--- config.mk ---
export PLATFORM = asap7
export DESIGN_NAME = if_stage
export DESIGN_NICKNAME = d
export VERILOG_FILES = /design/src/rtl/if_stage.sv
export SDC_FILE = /design/constraint.sdc
export NUM_CORES = 1
export LEC_CHECK = 0
export BUFFER_PORTS_ARGS = -buffer_cell BUFx2_ASAP7_75t_R
export CORE_ASPECT_RATIO = 0.5
export CORE_MARGIN = 1.5
export CORE_UTILIZATION = 64
export CORNER = WC
export DETAILED_ROUTE_END_ITERATION = 10
export PLACE_DENSITY = 0.91
export RECOVER_POWER = 25
export SYNTH_ARGS = -nofsm -noshare
export SYNTH_HDL_FRONTEND = slang
export SYNTH_SLANG_ARGS = --single-unit
--- constraint.sdc ---
# times in ps, capacitances in fF
create_clock -name clk -period 3630 [get_ports clk]
set_input_delay 363 -clock clk [delete_from_list [all_inputs] [get_ports clk]]
set_output_delay 363 -clock clk [all_outputs]
set_load 5 [all_outputs]
--- src/rtl/if_stage.sv ---
// Instruction-fetch stage with IF/ID pipeline register.
// One fetch in flight over req/ack, one-entry skid for decode stalls, redirect flush/drain.
module if_stage #(
  parameter int unsigned     WORD      = 64,
  parameter int unsigned     INST_SIZE = 32,
  parameter logic [WORD-1:0] RESET_PC  = '0,
  parameter int unsigned     PC_STEP   = 4
) (
  input  logic                 clk,
  input  logic                 rst,
  input  logic                 stall,
  input  logic                 redirect,
  input  logic [WORD-1:0]      redirect_pc,
  output logic                 imem_req,
  output logic [WORD-1:0]      imem_addr,
  input  logic                 imem_ack,
  input  logic [INST_SIZE-1:0] imem_rdata,
  output logic [INST_SIZE-1:0] id_inst,
  output logic [WORD-1:0]      id_pc,
  output logic                 id_valid
);

  typedef enum logic [1:0] {
    ST_REQ   = 2'd0,
    ST_HOLD  = 2'd1,
    ST_DRAIN = 2'd2
  } state_e;

  typedef struct packed {
    logic [INST_SIZE-1:0] inst;
    logic [WORD-1:0]      pc;
  } fetch_t;

  state_e          state_q, state_d;
  logic [WORD-1:0] pc_q, pc_d;
  logic [WORD-1:0] addr_q, addr_d;
  logic            req_q, req_d;
  fetch_t          skid_q, skid_d;
  fetch_t          id_q, id_d;
  logic            id_valid_q, id_valid_d;

  logic [WORD-1:0] pc_inc;
  logic            ack_live;

  // Sequential increment wraps naturally at 2^WORD.
  assign pc_inc   = pc_q + WORD'(PC_STEP);
  // Strobes arriving with no request outstanding are not responses.
  assign ack_live = imem_ack & req_q;

  always_ff @(posedge clk or posedge rst) begin
    if (rst) begin
      state_q    <= ST_REQ;
      pc_q       <= RESET_PC;
      addr_q     <= RESET_PC;
      req_q      <= 1'b0;
      skid_q     <= '0;
      id_q       <= '0;
      id_valid_q <= 1'b0;
    end else begin
      state_q    <= state_d;
      pc_q       <= pc_d;
      addr_q     <= addr_d;
      req_q      <= req_d;
      skid_q     <= skid_d;
      id_q       <= id_d;
      id_valid_q <= id_valid_d;
    end
  end

  always_comb begin
    state_d    = state_q;
    pc_d       = pc_q;
    addr_d     = addr_q;
    req_d      = req_q;
    skid_d     = skid_q;
    id_d       = id_q;
    // Live entry holds under stall; otherwise decode sees a bubble.
    id_valid_d = id_valid_q & stall;

    case (state_q)
      ST_REQ: begin
        if (!req_q) begin
          // First cycle out of reset: launch the initial request.
          req_d = 1'b1;
          if (redirect) begin
            pc_d   = redirect_pc;
            addr_d = redirect_pc;
          end else begin
            addr_d = pc_q;
          end
        end else if (ack_live) begin
          if (redirect) begin
            pc_d   = redirect_pc;
            addr_d = redirect_pc;
          end else if (!stall || !id_valid_q) begin
            id_d.inst  = imem_rdata;
            id_d.pc    = addr_q;
            id_valid_d = 1'b1;
            pc_d       = pc_inc;
            addr_d     = pc_inc;
          end else begin
            skid_d.inst = imem_rdata;
            skid_d.pc   = addr_q;
            pc_d        = pc_inc;
            addr_d      = pc_inc;
            req_d       = 1'b0;
            state_d     = ST_HOLD;
          end
        end else if (redirect) begin
          pc_d    = redirect_pc;
          state_d = ST_DRAIN;
        end
      end

      ST_HOLD: begin
        if (redirect) begin
          pc_d    = redirect_pc;
          addr_d  = redirect_pc;
          req_d   = 1'b1;
          state_d = ST_REQ;
        end else if (!stall) begin
          id_d       = skid_q;
          id_valid_d = 1'b1;
          addr_d     = pc_q;
          req_d      = 1'b1;
          state_d    = ST_REQ;
        end
      end

      ST_DRAIN: begin
        // Request stays up at the stale address until memory answers it.
        if (redirect) begin
          pc_d = redirect_pc;
        end
        if (ack_live) begin
          addr_d  = redirect ? redirect_pc : pc_q;
          state_d = ST_REQ;
        end
      end

      default: begin
        state_d = ST_REQ;
      end
    endcase

    if (redirect) begin
      id_valid_d = 1'b0;
    end
  end

  assign imem_req  = req_q;
  assign imem_addr = addr_q;
  assign id_inst   = id_q.inst;
  assign id_pc     = id_q.pc;
  assign id_valid  = id_valid_q;

endmodule
# Word-level counts from Yosys, hierarchy flattened
# Cells that the tools add are included.
# word_totals
word_cells,81
register_bits,324
output_inout_bits,162
# op_classes
bitwise_logic,4
reduce_logical,13
n_eq_ne,14
n_mux,40
add_sub_neg,1
# ops
operator,n
$mux W64,9
$mux W96,6
$pmux W64 S3,1
$pmux W96 S2,1
$pmux W64 S2,1
$add A64 B3 Y64 const B,1
$mux W2,8
$ne A3 B3 Y1 const B,5
$ne A2 B2 Y1 const B,7
$mux W1,11
$reduce_and A7 Y1,1
$pmux W2 S3,1
$reduce_and A6 Y1,1
$reduce_and A5 Y1,1
$pmux W1 S2,2
$reduce_and A4 Y1,1
$reduce_bool A2 Y1,2
$reduce_bool A3 Y1,1
$and A1 B1 Y1,2
$eq A2 B1 Y1 const B,1
$eq A2 B2 Y1 const B,1
$logic_not A1 Y1,2
$logic_not A2 Y1,1
$not A1 Y1,2
3 further kinds,3

# Logic depth before layout (Yosys ltp)
# Gate-level depths: netlist (run 1).
# depth
ltp_word,7
ltp_mapped,10
depth_no_buf,6

# Least setup slack after synthesis (run 1)
# Ideal clock, no wire load.
# synth_timing
path_kind,input port to flip-flop
startpoint,in redirect
endpoint,"reg addr_q[26], in the netlist imem_addr[26]"
setup_slack_ps,2912.6
setup_time_ps,37.7
cell_stages,7
t_arrival_ps,679.7
path_cell_list,BUFx2 > BUFx2 > BUFx2 > BUFx2 > NAND2x1 > OA211x2 > AOI21x1
# synth_between
elab_chain_cells,4
elab_cells_between_ends,9
cone_classes,eq/ne: 1; mux: 7; reduce/logical: 1
# synth_rtl
item,line_no,rtl
"start, declared",12,"input logic redirect,"
$mux W64,92,if (redirect) begin
$mux W64,91,end else if (ack_live) begin
$mux W64,82,if (!req_q) begin
$pmux W64 S3,80,case (state_q)
"end signal, assigned",62,addr_q <= addr_d;
"end, declared",36,"logic [WORD-1:0] addr_q, addr_d;"
# Parallel ways exist; a longest one is shown, timed or not. The select of a mux whose other input is x is not followed.
# A chain may end at the register's enable or synchronous reset.

# Worst setup path after layout (run 1)
# layout_timing
startpoint,in redirect
endpoint,"reg id_q, in the netlist id_inst[13]"
# layout_between
elab_chain_cells,2
elab_cells_between_ends,3
cone_classes,eq/ne: 2; reduce/logical: 1
# layout_rtl
item,line_no,rtl
$ne A2 B2 Y1 (no line),-,
$reduce_and A7 Y1 (no line) (*),-,
"end signal, assigned",65,id_q <= id_d;
"end, declared",39,"fetch_t id_q, id_d;"
# Every way passes the cells marked *; elsewhere a longest branch is shown, timed or not.

==> results.toml, run 1 <==
[floorplan]
num_io_pins = 263
core-area_um2 = 431
dieHeight_um = 17.8
die_x_um = 32.6
start_util = 0.650
rows = 54
die_area_um2 = 580

[critical_path]
start_kind = "primary input"
cp.required_ps = 3740
worstPathArrival_ps = 1368
worstRegToRegCells = 8
r2r-start = "state_q[0]$_DFFE_PP0P_"
startpoint = "redirect"
cp-end-kind = "register"
critPathKind = "in -> reg"
r2r_slack_ps = 2628
worstReg2RegEnd = "id_inst[13]$_DFFE_PP0P_"
cp_max_fo = 87

[detailed_routing]
wl_per_cell_um = 2.68
drtAntennaViolNets = 0
first_pass_iters = 4
routed_via_density = 8.25
drt_iter0_drc = 622
vias = 21200
wl_mm = 6.90
wl_m3_mm = 3.41
drc_errors = 0
routed-wl-m4_mm = 1.10
wl_m2_mm = 2.11

[min_path]
hold_class = "reg -> reg"
min-delay-start = "id_valid$_DFF_PP0_"
min_path_cells = 1
holdPathEnd = "id_valid$_DFF_PP0_"

[timing]
hold_viol_final = 0
fin_crit_sh = 0.347
clock_skew_ps = 12.9
rsz0062_at_grt = "no"
post-route-min-period_ps = 1258
setup_viol = 0
slew_viol_final = 421
slew_headroom = -1.05
worst_slack_ps = 2372
worst_slew_pin_slew_ps = 655
clock.fmax_mhz = 795
fin_setup_tns_ps = 0

[cells_and_area]
drive_above_1_share = 0.281
layout_common_cells = "DFFASRHQNx1, TIEHIx1, BUFx2"
fin_nets = 2526
diodes = 0
stdcell_area_um2 = 313
syn_to_final_growth_pct = 11.9

[cts]
ctsResizeCount = 0
cts_sinks = 324
clkTransAtPathRegs_ps = 25
postCtsHoldBufs = 0
cts_setup_buffers = 0
clockBufferDepth = 3
cts_made_buffers = 17
clock_latency_ps = 128
cts_max_level = 1
root_buffer = "BUFx8"
cts_tree = "done"

[logic_synthesis]
synth-async-reset-ratio = 1.00
syn_avg_cell_area_um2 = 0.142
synth_cells = 1971
yosys_register_bits = 324
netlist_area_um2 = 280
yosys_warnings = 1
ys_types = 36
synth_top_flop_cell = "DFFASRHQNx1"
ys_seq_area_frac = 0.438

[status]
status = "finished with violations"
violations = "max-slew violations"

[global_route]
grt_usage = 0.138
grt_max_degree = 96
grt-ovfl-total = 0
grt_pass1_vias = 18400
grt_pass1_wl_mm = 10.4

[placement]
dp_hpwl_mm = 4.88
place_area_um2 = 307
pre_cts_ws_ps = 2564
port-buffer-count = 262
place_congestion = 0.595

[power_and_ir_drop]
powerDensity_mw_per_mm2 = 921
p_leak_nw = 2680
ir_drop_v = 0.000422

[run]
cap_violations = 0
-- worst max-delay path, cell delays in order --
cell,delay (ps)
BUFx2,204
OR4x1,89
AO21x1,231
BUFx2,196
BUFx3,142
AOI211x1,51
AO21x1,44
-- metrics by stage --
step	total power, mW	hold WS [ps]	utilization	std cells
CTS	0.287	90.6	0.728	2572
global route	0.295	94.3	0.728	2572
finish	0.289	93.1	0.728	2572
floorplan	0.207	83.4	-	2294
global placement	0.228	87.0	0.712	2542
detailed placement	0.230	88.1	0.712	2542
-- worst max-delay path by stage --
stage	slack (ps)	depth (start not counted)	end
finish	2372	7	id_inst[13]$_DFFE_PP0P_
global placement	2571	7	id_inst[13]$_DFFE_PP0P_
detailed placement	2564	7	id_inst[10]$_DFFE_PP0P_
global route	2348	7	id_inst[7]$_DFFE_PP0P_
CTS	2692	7	id_inst[13]$_DFFE_PP0P_
floorplan	1685	1	id_inst[0]$_DFFE_PP0P_
-- final cells by class --
| type | count | area (µm²) |
|---|---|---|
| clock inverter | 3 | 0.379 |
| tap | 136 | 3.97 |
| inverter | 206 | 9.01 |
| timing repair buffer | 285 | 21.3 |
| sequential | 324 | 123 |
| multi-input combinational | 1267 | 135 |
| clock buffer | 27 | 6.55 |
| fill | 2062 | 117 |
| tie | 324 | 14.2 |
-- layer usage --
metal	GRT usage	share of wire
M6	0	0
M2	0.323	0.31
M7	0	0
M3	0.282	0.49
M4	0.0409	0.16
M5	0.0295	0.041
-- registers in the layout, summed over array words and instances (netlist names) --
register,flops
id_inst,32
id_pc,64
id_valid,1
imem_addr,64
imem_req,1
pc_q,64
skid_q,96
state_q,2
-- Yosys cell counts, types with 3 or more instances --
library cell	instances	area share
BUFx2	161	0.042
DFFASRHQNx1	324	0.44
OA211x2	31	0.013
NAND2x1	166	0.052
OR4x1	56	0.020
BUFx6f	3	0.0016
AO31x2	5	0.0042
AOI21x1	70	0.029
AND2x2	93	0.029
AO32x1	24	0.010
BUFx3	8	0.0025
OAI22x1	9	0.0047
NOR2x1	58	0.018
OA31x2	10	0.0078
AOI221x1	6	0.0044
AOI211x1	112	0.070
AO22x1	7	0.0033
AO21x1	201	0.063
XOR2x2	6	0.0034
OR2x2	32	0.010
OR3x1	65	0.020
XNOR2x1	3	0.0019
OR5x1	16	0.0067
AND3x1	57	0.018
NOR3x1	10	0.0057
AOI22x1	4	0.0021
XNOR2x2	12	0.0069
INVx1	206	0.032
OA21x2	177	0.064
OAI21x1	24	0.010
AND4x1	10	0.0036
-- kinds of logic (layout without fill, tap and decap cells) --
group	count (synthesis)	after routing	share of synthesized area
flops	324	324	0.438
buf+inv	379	521	0.0785
other cells	1	324	0.000156
compound gates	681	681	0.286
xor+xnor	21	21	0.0122
simple gates	565	565	0.185
-- report_power, final --
group,leakage (nW),total (mW),switching [mW],internal (mW)
logic,1710,0.105,0.0582,0.0451
clock network,145,0.0583,0.0285,0.0297
registers,826,0.125,0.0189,0.105
(Power assumes the default switching activity.)
==> run 2, diff against run 1 <==
--- a/config.mk
+++ b/config.mk
@@ -5,13 +5,14 @@
 export SDC_FILE = /design/constraint.sdc
 export NUM_CORES = 1
 export LEC_CHECK = 0
+export ABC_AREA = 1
 export BUFFER_PORTS_ARGS = -buffer_cell BUFx2_ASAP7_75t_R
 export CORE_ASPECT_RATIO = 0.5
 export CORE_MARGIN = 1.5
-export CORE_UTILIZATION = 64
+export CORE_UTILIZATION = 54
 export CORNER = WC
 export DETAILED_ROUTE_END_ITERATION = 10
-export PLACE_DENSITY = 0.91
+export PLACE_DENSITY = 0.82
 export RECOVER_POWER = 25
 export SYNTH_ARGS = -nofsm -noshare
 export SYNTH_HDL_FRONTEND = slang
==> constraint.sdc (replaced) <==
# times in ps, capacitances in fF
create_clock -name clk -period 1090 [get_ports clk]
set_input_delay 109 -clock clk [delete_from_list [all_inputs] [get_ports clk]]
set_output_delay 109 -clock clk [all_outputs]
set_load 5 [all_outputs]
==> run 2 against run 1 <==
The flow finishes with violations (max-capacitance violations, max-slew violations); core utilization decreased by 12 points; combinational power increased to 7.6 times the previous value; first-iteration DRC count increased by 0.64%; power increased to 5.5 times the previous value; via count increased by 8.0%.
==> results.toml, run 2 <==
[status]
status = "finished with violations"
violations = "max-capacitance violations, max-slew violations"

[power_and_ir_drop]
ir_drop_v = 0.00265
p_total_mw = 1.58
powerDensity_mw_per_mm2 = 4570
p_leak_nw = 3090

[logic_synthesis]
ys_seq_area_frac = 0.393
synth.top_cell.area_share = 0.393
synth_area_leaders = "DFFASRHQNx1, NOR2x1, NAND2x1, AO21x1, OA21x2"
syn_avg_cell_area_um2 = 0.130
yosys_register_bits = 324
netlist_area_um2 = 313
synth-async-reset-ratio = 1.00
yosys_warnings = 1
synth_cells = 2399
ys_types = 35
yosysMostFrequentCell = "NOR2x1"
synth_top_flop_cell = "DFFASRHQNx1"
yosys-top-cells-count = "NOR2x1, NAND2x1, DFFASRHQNx1"
yosys.area.top_type = "DFFASRHQNx1"

[cts]
cts_tree = "done"
cts_setup_buffers = 0
clkTransAtPathRegs_ps = 27
cts_max_level = 1
cts_made_buffers = 18
clockBufferDepth = 3
clock_latency_ps = 131
root_buffer = "BUFx8"
postCtsHoldBufs = 0
ctsResizeCount = 0
cts_sinks = 324

[detailed_routing]
routed_via_density = 7.50
wl_m3_mm = 3.53
drt_iter0_drc = 626
drtAntennaViolNets = 0
first_pass_iters = 6
routed-wl-m4_mm = 1.02
wl_mm = 7.26
wl_per_cell_um = 2.38
wl_m2_mm = 2.45
vias = 22900
drc_errors = 0

[timing]
post-route-min-period_ps = 849
slew_headroom = -2.73
clock.fmax_mhz = 1180
worst_slew_pin_slew_ps = 1195
setup_viol = 0
fin_crit_sh = 0.779
clock_skew_ps = 13.8
hold_viol_final = 0
slew_viol_final = 89
fin_setup_tns_ps = 0
rsz0062_at_grt = "no"

[critical_path]
worstRegToRegCells = 9
cp.required_ps = 1240
r2r-start = "state_q[0]$_DFFE_PP0P_"
cp_max_fo = 88
worstReg2RegEnd = "imem_addr[5]$_DFFE_PP0P_"
critPathKind = "in -> async"
worstPathArrival_ps = 999
cp-end-kind = "async pin"
start_kind = "primary input"
r2r_slack_ps = 267

[placement]
dp_hpwl_mm = 5.40
port-buffer-count = 262
place_congestion = 0.597
placedCellCount = 3021

[cells_and_area]
largest_reg_flops = 96
fin_nets = 2986
drive_above_1_share = 0.214
final_common_cell = "NOR2x1"
syn_to_final_growth_pct = 10.8
fin_cells = 3052
fin_util = 0.609
diodes = 0
layout_common_cells = "NOR2x1, NAND2x1, DFFASRHQNx1, TIEHIx1, AO21x1"
regMostFlops = "skid_q"

[min_path]
hold_class = "in -> reg"
min_path_cells = 2
min-delay-start = "imem_rdata[24]"
holdPathEnd = "skid_q[88]$_DFFE_PP0P_"

[floorplan]
rows = 62
die_x_um = 37.0
core-area_um2 = 569
dieHeight_um = 20.0
num_io_pins = 263
start_util = 0.550
die_area_um2 = 741

[global_route]
grt_pass1_wl_mm = 11.0
grt_pass1_vias = 19900
grt_usage = 0.114
grt-ovfl-total = 0
grt_max_degree = 89

[run]
cap_violations = 1
-- run 2: changes by cell type in the layout (fill, tap and decap cells not counted), sizes merged, moves of 43 or more --
cell,change
AO21,+77
AOI211,-109
INV,+43
NAND2,+221
NOR2,+349
NOR3,+51
OAI21,+109
OR3,-43
OR4,-56
-- run 2: area by class of cell --
type / instances / area [µm²]
clock buffer: 19 / 5.41
fill: 2999 / 222
inverter: 241 / 10.8
clock inverter: 12 / 1.40
tie: 324 / 14.2
timing repair buffer: 287 / 21.7
tap: 156 / 4.55
sequential: 324 / 123
multi-input combinational: 1689 / 165
-- run 2: metal layers --
layer  track usage  vias to the layer above  share of wire
M1               -                     8340              -
M2           0.280                    12500           0.34
M3           0.229                     1816           0.49
M4          0.0303                      278           0.14
M5          0.0208                        0          0.035
M6               0                        0              0
M7               0                        -              0
-- run 2: worst max-delay path by stage --
stage	start	end	slack, ps
2_1_floorplan	rst	id_inst[0]$_DFFE_PP0P_	204
3_3_place_gp	state_q[1]$_DFFE_PP0P_	imem_addr[5]$_DFFE_PP0P_	289
3_5_place_dp	state_q[1]$_DFFE_PP0P_	imem_addr[5]$_DFFE_PP0P_	275
4_1_cts	state_q[0]$_DFFE_PP0P_	imem_addr[5]$_DFFE_PP0P_	269
5_1_grt	rst	pc_q[54]$_DFFE_PP0P_	200
6_report	rst	pc_q[54]$_DFFE_PP0P_	241
-- run 2: report_power, final --
part / total, mW / switching (mW) / internal [mW]
Clock: 0.189 / 0.102 / 0.0877
Combinational: 0.798 / 0.475 / 0.321
Sequential: 0.593 / 0.124 / 0.469
-- run 2: worst max-delay path, stage by stage --
cell,delay [ps]
BUFx2,24
INVx1,491
BUFx5,282
-- run 2: kinds of logic (layout without fill, tap and decap cells) --
family,count (synthesis),in the layout,synth area share
AND/OR/NAND/NOR,1002,1002,0.302
AO/OA/AOI/OAI,683,683,0.225
buffers and inverters,385,559,0.0777
flip-flops,324,324,0.393
XOR/XNOR,4,4,0.00205
other,1,324,0.000140
-- run 2: per-stage QoR --
step / hold slack [ps] / worst slack [ps] / area, µm²
2_1_floorplan: 79.5 / 204 / 327
3_5_place_dp: 84.4 / 275 / 340
3_3_place_gp: 83.5 / 289 / 340
5_1_grt: 2.38 / 200 / 346
4_1_cts: 6.50 / 269 / 346
6_report: 11.0 / 241 / 346
==> run 3, diff against run 2 <==
--- a/config.mk
+++ b/config.mk
@@ -9,10 +9,10 @@
 export BUFFER_PORTS_ARGS = -buffer_cell BUFx2_ASAP7_75t_R
 export CORE_ASPECT_RATIO = 0.5
 export CORE_MARGIN = 1.5
-export CORE_UTILIZATION = 54
+export CORE_UTILIZATION = 60
 export CORNER = WC
 export DETAILED_ROUTE_END_ITERATION = 10
-export PLACE_DENSITY = 0.82
+export PLACE_DENSITY = 0.86
 export RECOVER_POWER = 25
 export SYNTH_ARGS = -nofsm -noshare
 export SYNTH_HDL_FRONTEND = slang
==> constraint.sdc (replaced) <==
# times in ps, capacitances in fF
create_clock -name clk -period 800 [get_ports clk]
set_input_delay 80 -clock clk [delete_from_list [all_inputs] [get_ports clk]]
set_output_delay 80 -clock clk [all_outputs]
set_load 5 [all_outputs]
==> run 3 against run 2 <==
The flow finishes with violations (max-slew violations); hold slack got worse by 8.2 ps; global-route usage rose by 1.3 points; clock skew down 0.36 ps; sequential share of layout area down 0.37 points; worst setup slack lost 130 ps; power is 37% higher; critical path type is now reg -> reg.
==> results.toml, run 3 (synthesis gave the netlist of run 2 again) <==
[status]
status = "finished with violations"
violations = "max-slew violations"

[cts]
root_buffer = "BUFx8"
clkTransAtPathRegs_ps = 26
cts_made_buffers = 18
cts_max_level = 1
cts_setup_buffers = 0
clockBufferDepth = 3
cts_sinks = 324
cts_tree = "done"
clock_latency_ps = 130

[detailed_routing]
routed_via_density = 7.50
drtAntennaViolNets = 0
first_pass_iters = 4
wl_mm = 7.35
wl_m3_mm = 3.57
drc_errors = 0
vias = 23100
wl_m2_mm = 2.38
drt_iter0_drc = 476
routed-wl-m4_mm = 1.13
wl_per_cell_um = 2.38

[placement]
port-buffer-count = 262
place_area_um2 = 341
pre_cts_ws_ps = 125
place_congestion = 0.613
dp_hpwl_mm = 5.51

[timing]
fin_setup_tns_ps = 0
worst_slack_ps = 110
post-route-min-period_ps = 690
worst_slew_pin_slew_ps = 513
slew_viol_final = 202
clock_skew_ps = 13.4
slew_headroom = -0.603
rsz0062_at_grt = "no"
clock.fmax_mhz = 1450
hold_viol_final = 0
fin_crit_sh = 0.862
setup_viol = 0

[global_route]
grt-ovfl-total = 0
grt_pass1_wl_mm = 11.2
grt_pass1_vias = 20500
grt_usage = 0.128
grt_max_degree = 87

[power_and_ir_drop]
ir_drop_v = 0.00363
p_leak_nw = 3160
powerDensity_mw_per_mm2 = 6190

[critical_path]
cp-end-kind = "register"
startpoint = "state_q[1]$_DFFE_PP0P_"
worstReg2RegEnd = "id_pc[13]$_DFFE_PP0P_"
start_kind = "register"
critPathKind = "reg -> reg"
crit_end = "id_pc[13]$_DFFE_PP0P_"
cp.required_ps = 920
cp_max_fo = 40
r2r_slack_ps = 110
r2r-start = "state_q[1]$_DFFE_PP0P_"
worstPathArrival_ps = 810
worstRegToRegCells = 9

[cells_and_area]
stdcell_area_um2 = 350
syn_to_final_growth_pct = 12.0
regMostFlops = "skid_q"
drive_above_1_share = 0.225
seq_area_um2 = 123
fill_cells = 2735
layout_common_cells = "NOR2x1, NAND2x1, DFFASRHQNx1, TIEHIx1, BUFx2"
multi_input_area_um2 = 165
final_common_cell = "NOR2x1"
largest_reg_flops = 96
diodes = 0
fin_nets = 3027

[min_path]
hold_class = "in -> async"

[floorplan]
core-area_um2 = 514
dieHeight_um = 19.1
die_x_um = 35.3
rows = 59
num_io_pins = 263
die_area_um2 = 675
start_util = 0.609

[run]
cap_violations = 0
run 3: cell types whose count changed in the layout (fill, tap and decap cells not counted):
cell / before / now
BUFx8: 4 / 5
BUFx2: 271 / 308
INVx6: 2 / 0
INVx5: 3 / 0
INVx11: 0 / 1
BUFx6f: 4 / 10
INVx4: 6 / 3
INVx3: 6 / 9
INVx1: 233 / 232
BUFx10: 0 / 2
BUFx3: 4 / 5
BUFx5: 8 / 6
CKINVDCx5p33: 0 / 1
run 3: area by class of cell:
| type | count | area share |
|---|---|---|
| Multi-Input combinational cell | 1689 | 0.473 |
| Sequential cell | 324 | 0.351 |
| Timing Repair Buffer | 328 | 0.0717 |
| Tie cell | 324 | 0.0405 |
| Inverter | 241 | 0.0312 |
| Clock buffer | 23 | 0.0173 |
| Tap cell | 148 | 0.0123 |
| Clock inverter | 8 | 0.00325 |
run 3: layer usage:
layer / share of wire / vias to the layer above / GRT usage
M1: - / 8422 / -
M2: 0.32 / 12500 / 0.310
M3: 0.49 / 1911 / 0.260
M4: 0.15 / 275 / 0.0321
M5: 0.036 / 0 / 0.0229
M6: 0 / 0 / 0
M7: 0 / - / 0
run 3: worst min-delay path by stage:
stage                              startpoint                         to  depth (start not counted)
finish                                    rst     skid_q[87]$_DFFE_PP0P_                          3
global route                    imem_rdata[1]     skid_q[65]$_DFFE_PP0P_                          3
CTS                                       rst     skid_q[87]$_DFFE_PP0P_                          3
detailed placement  imem_addr[34]$_DFFE_PP0P_  imem_addr[34]$_DFFE_PP0P_                          1
global placement    imem_addr[31]$_DFFE_PP0P_  imem_addr[31]$_DFFE_PP0P_                          1
floorplan            imem_addr[5]$_DFFE_PP0P_   imem_addr[5]$_DFFE_PP0P_                          1
run 3: metrics by stage:
step,power [mW],utilization,instances,hold slack [ps]
after floorplan,1.69,-,2722,79.5
final,2.17,0.681,3085,2.87
after global routing,2.23,0.681,3085,3.63
after global placement,1.88,0.663,3021,83.8
after detailed placement,1.90,0.663,3021,84.2
after CTS,2.16,0.682,3085,3.85
run 3: critical path, cell delays in order, from the launching register on:
cell         delay (ps)
DFFASRHQNx1         163
INVx2                37
NOR2x1               38
INVx4                64
OA21x2               56
AND3x1               46
AND2x4               91
BUFx3               101
NOR2x1               35
AO21x1               39
run 3: timing repair:
item | CTS | global route
resized for setup | 0 | 0
hold buffers | 33 | 0
hold endpoints to repair | 101 | 0
run 3: where the power goes:
group	total (mW)	switching, mW	internal [mW]
combinational	1.09	0.652	0.440
sequential	0.810	0.171	0.638
clock	0.262	0.133	0.129
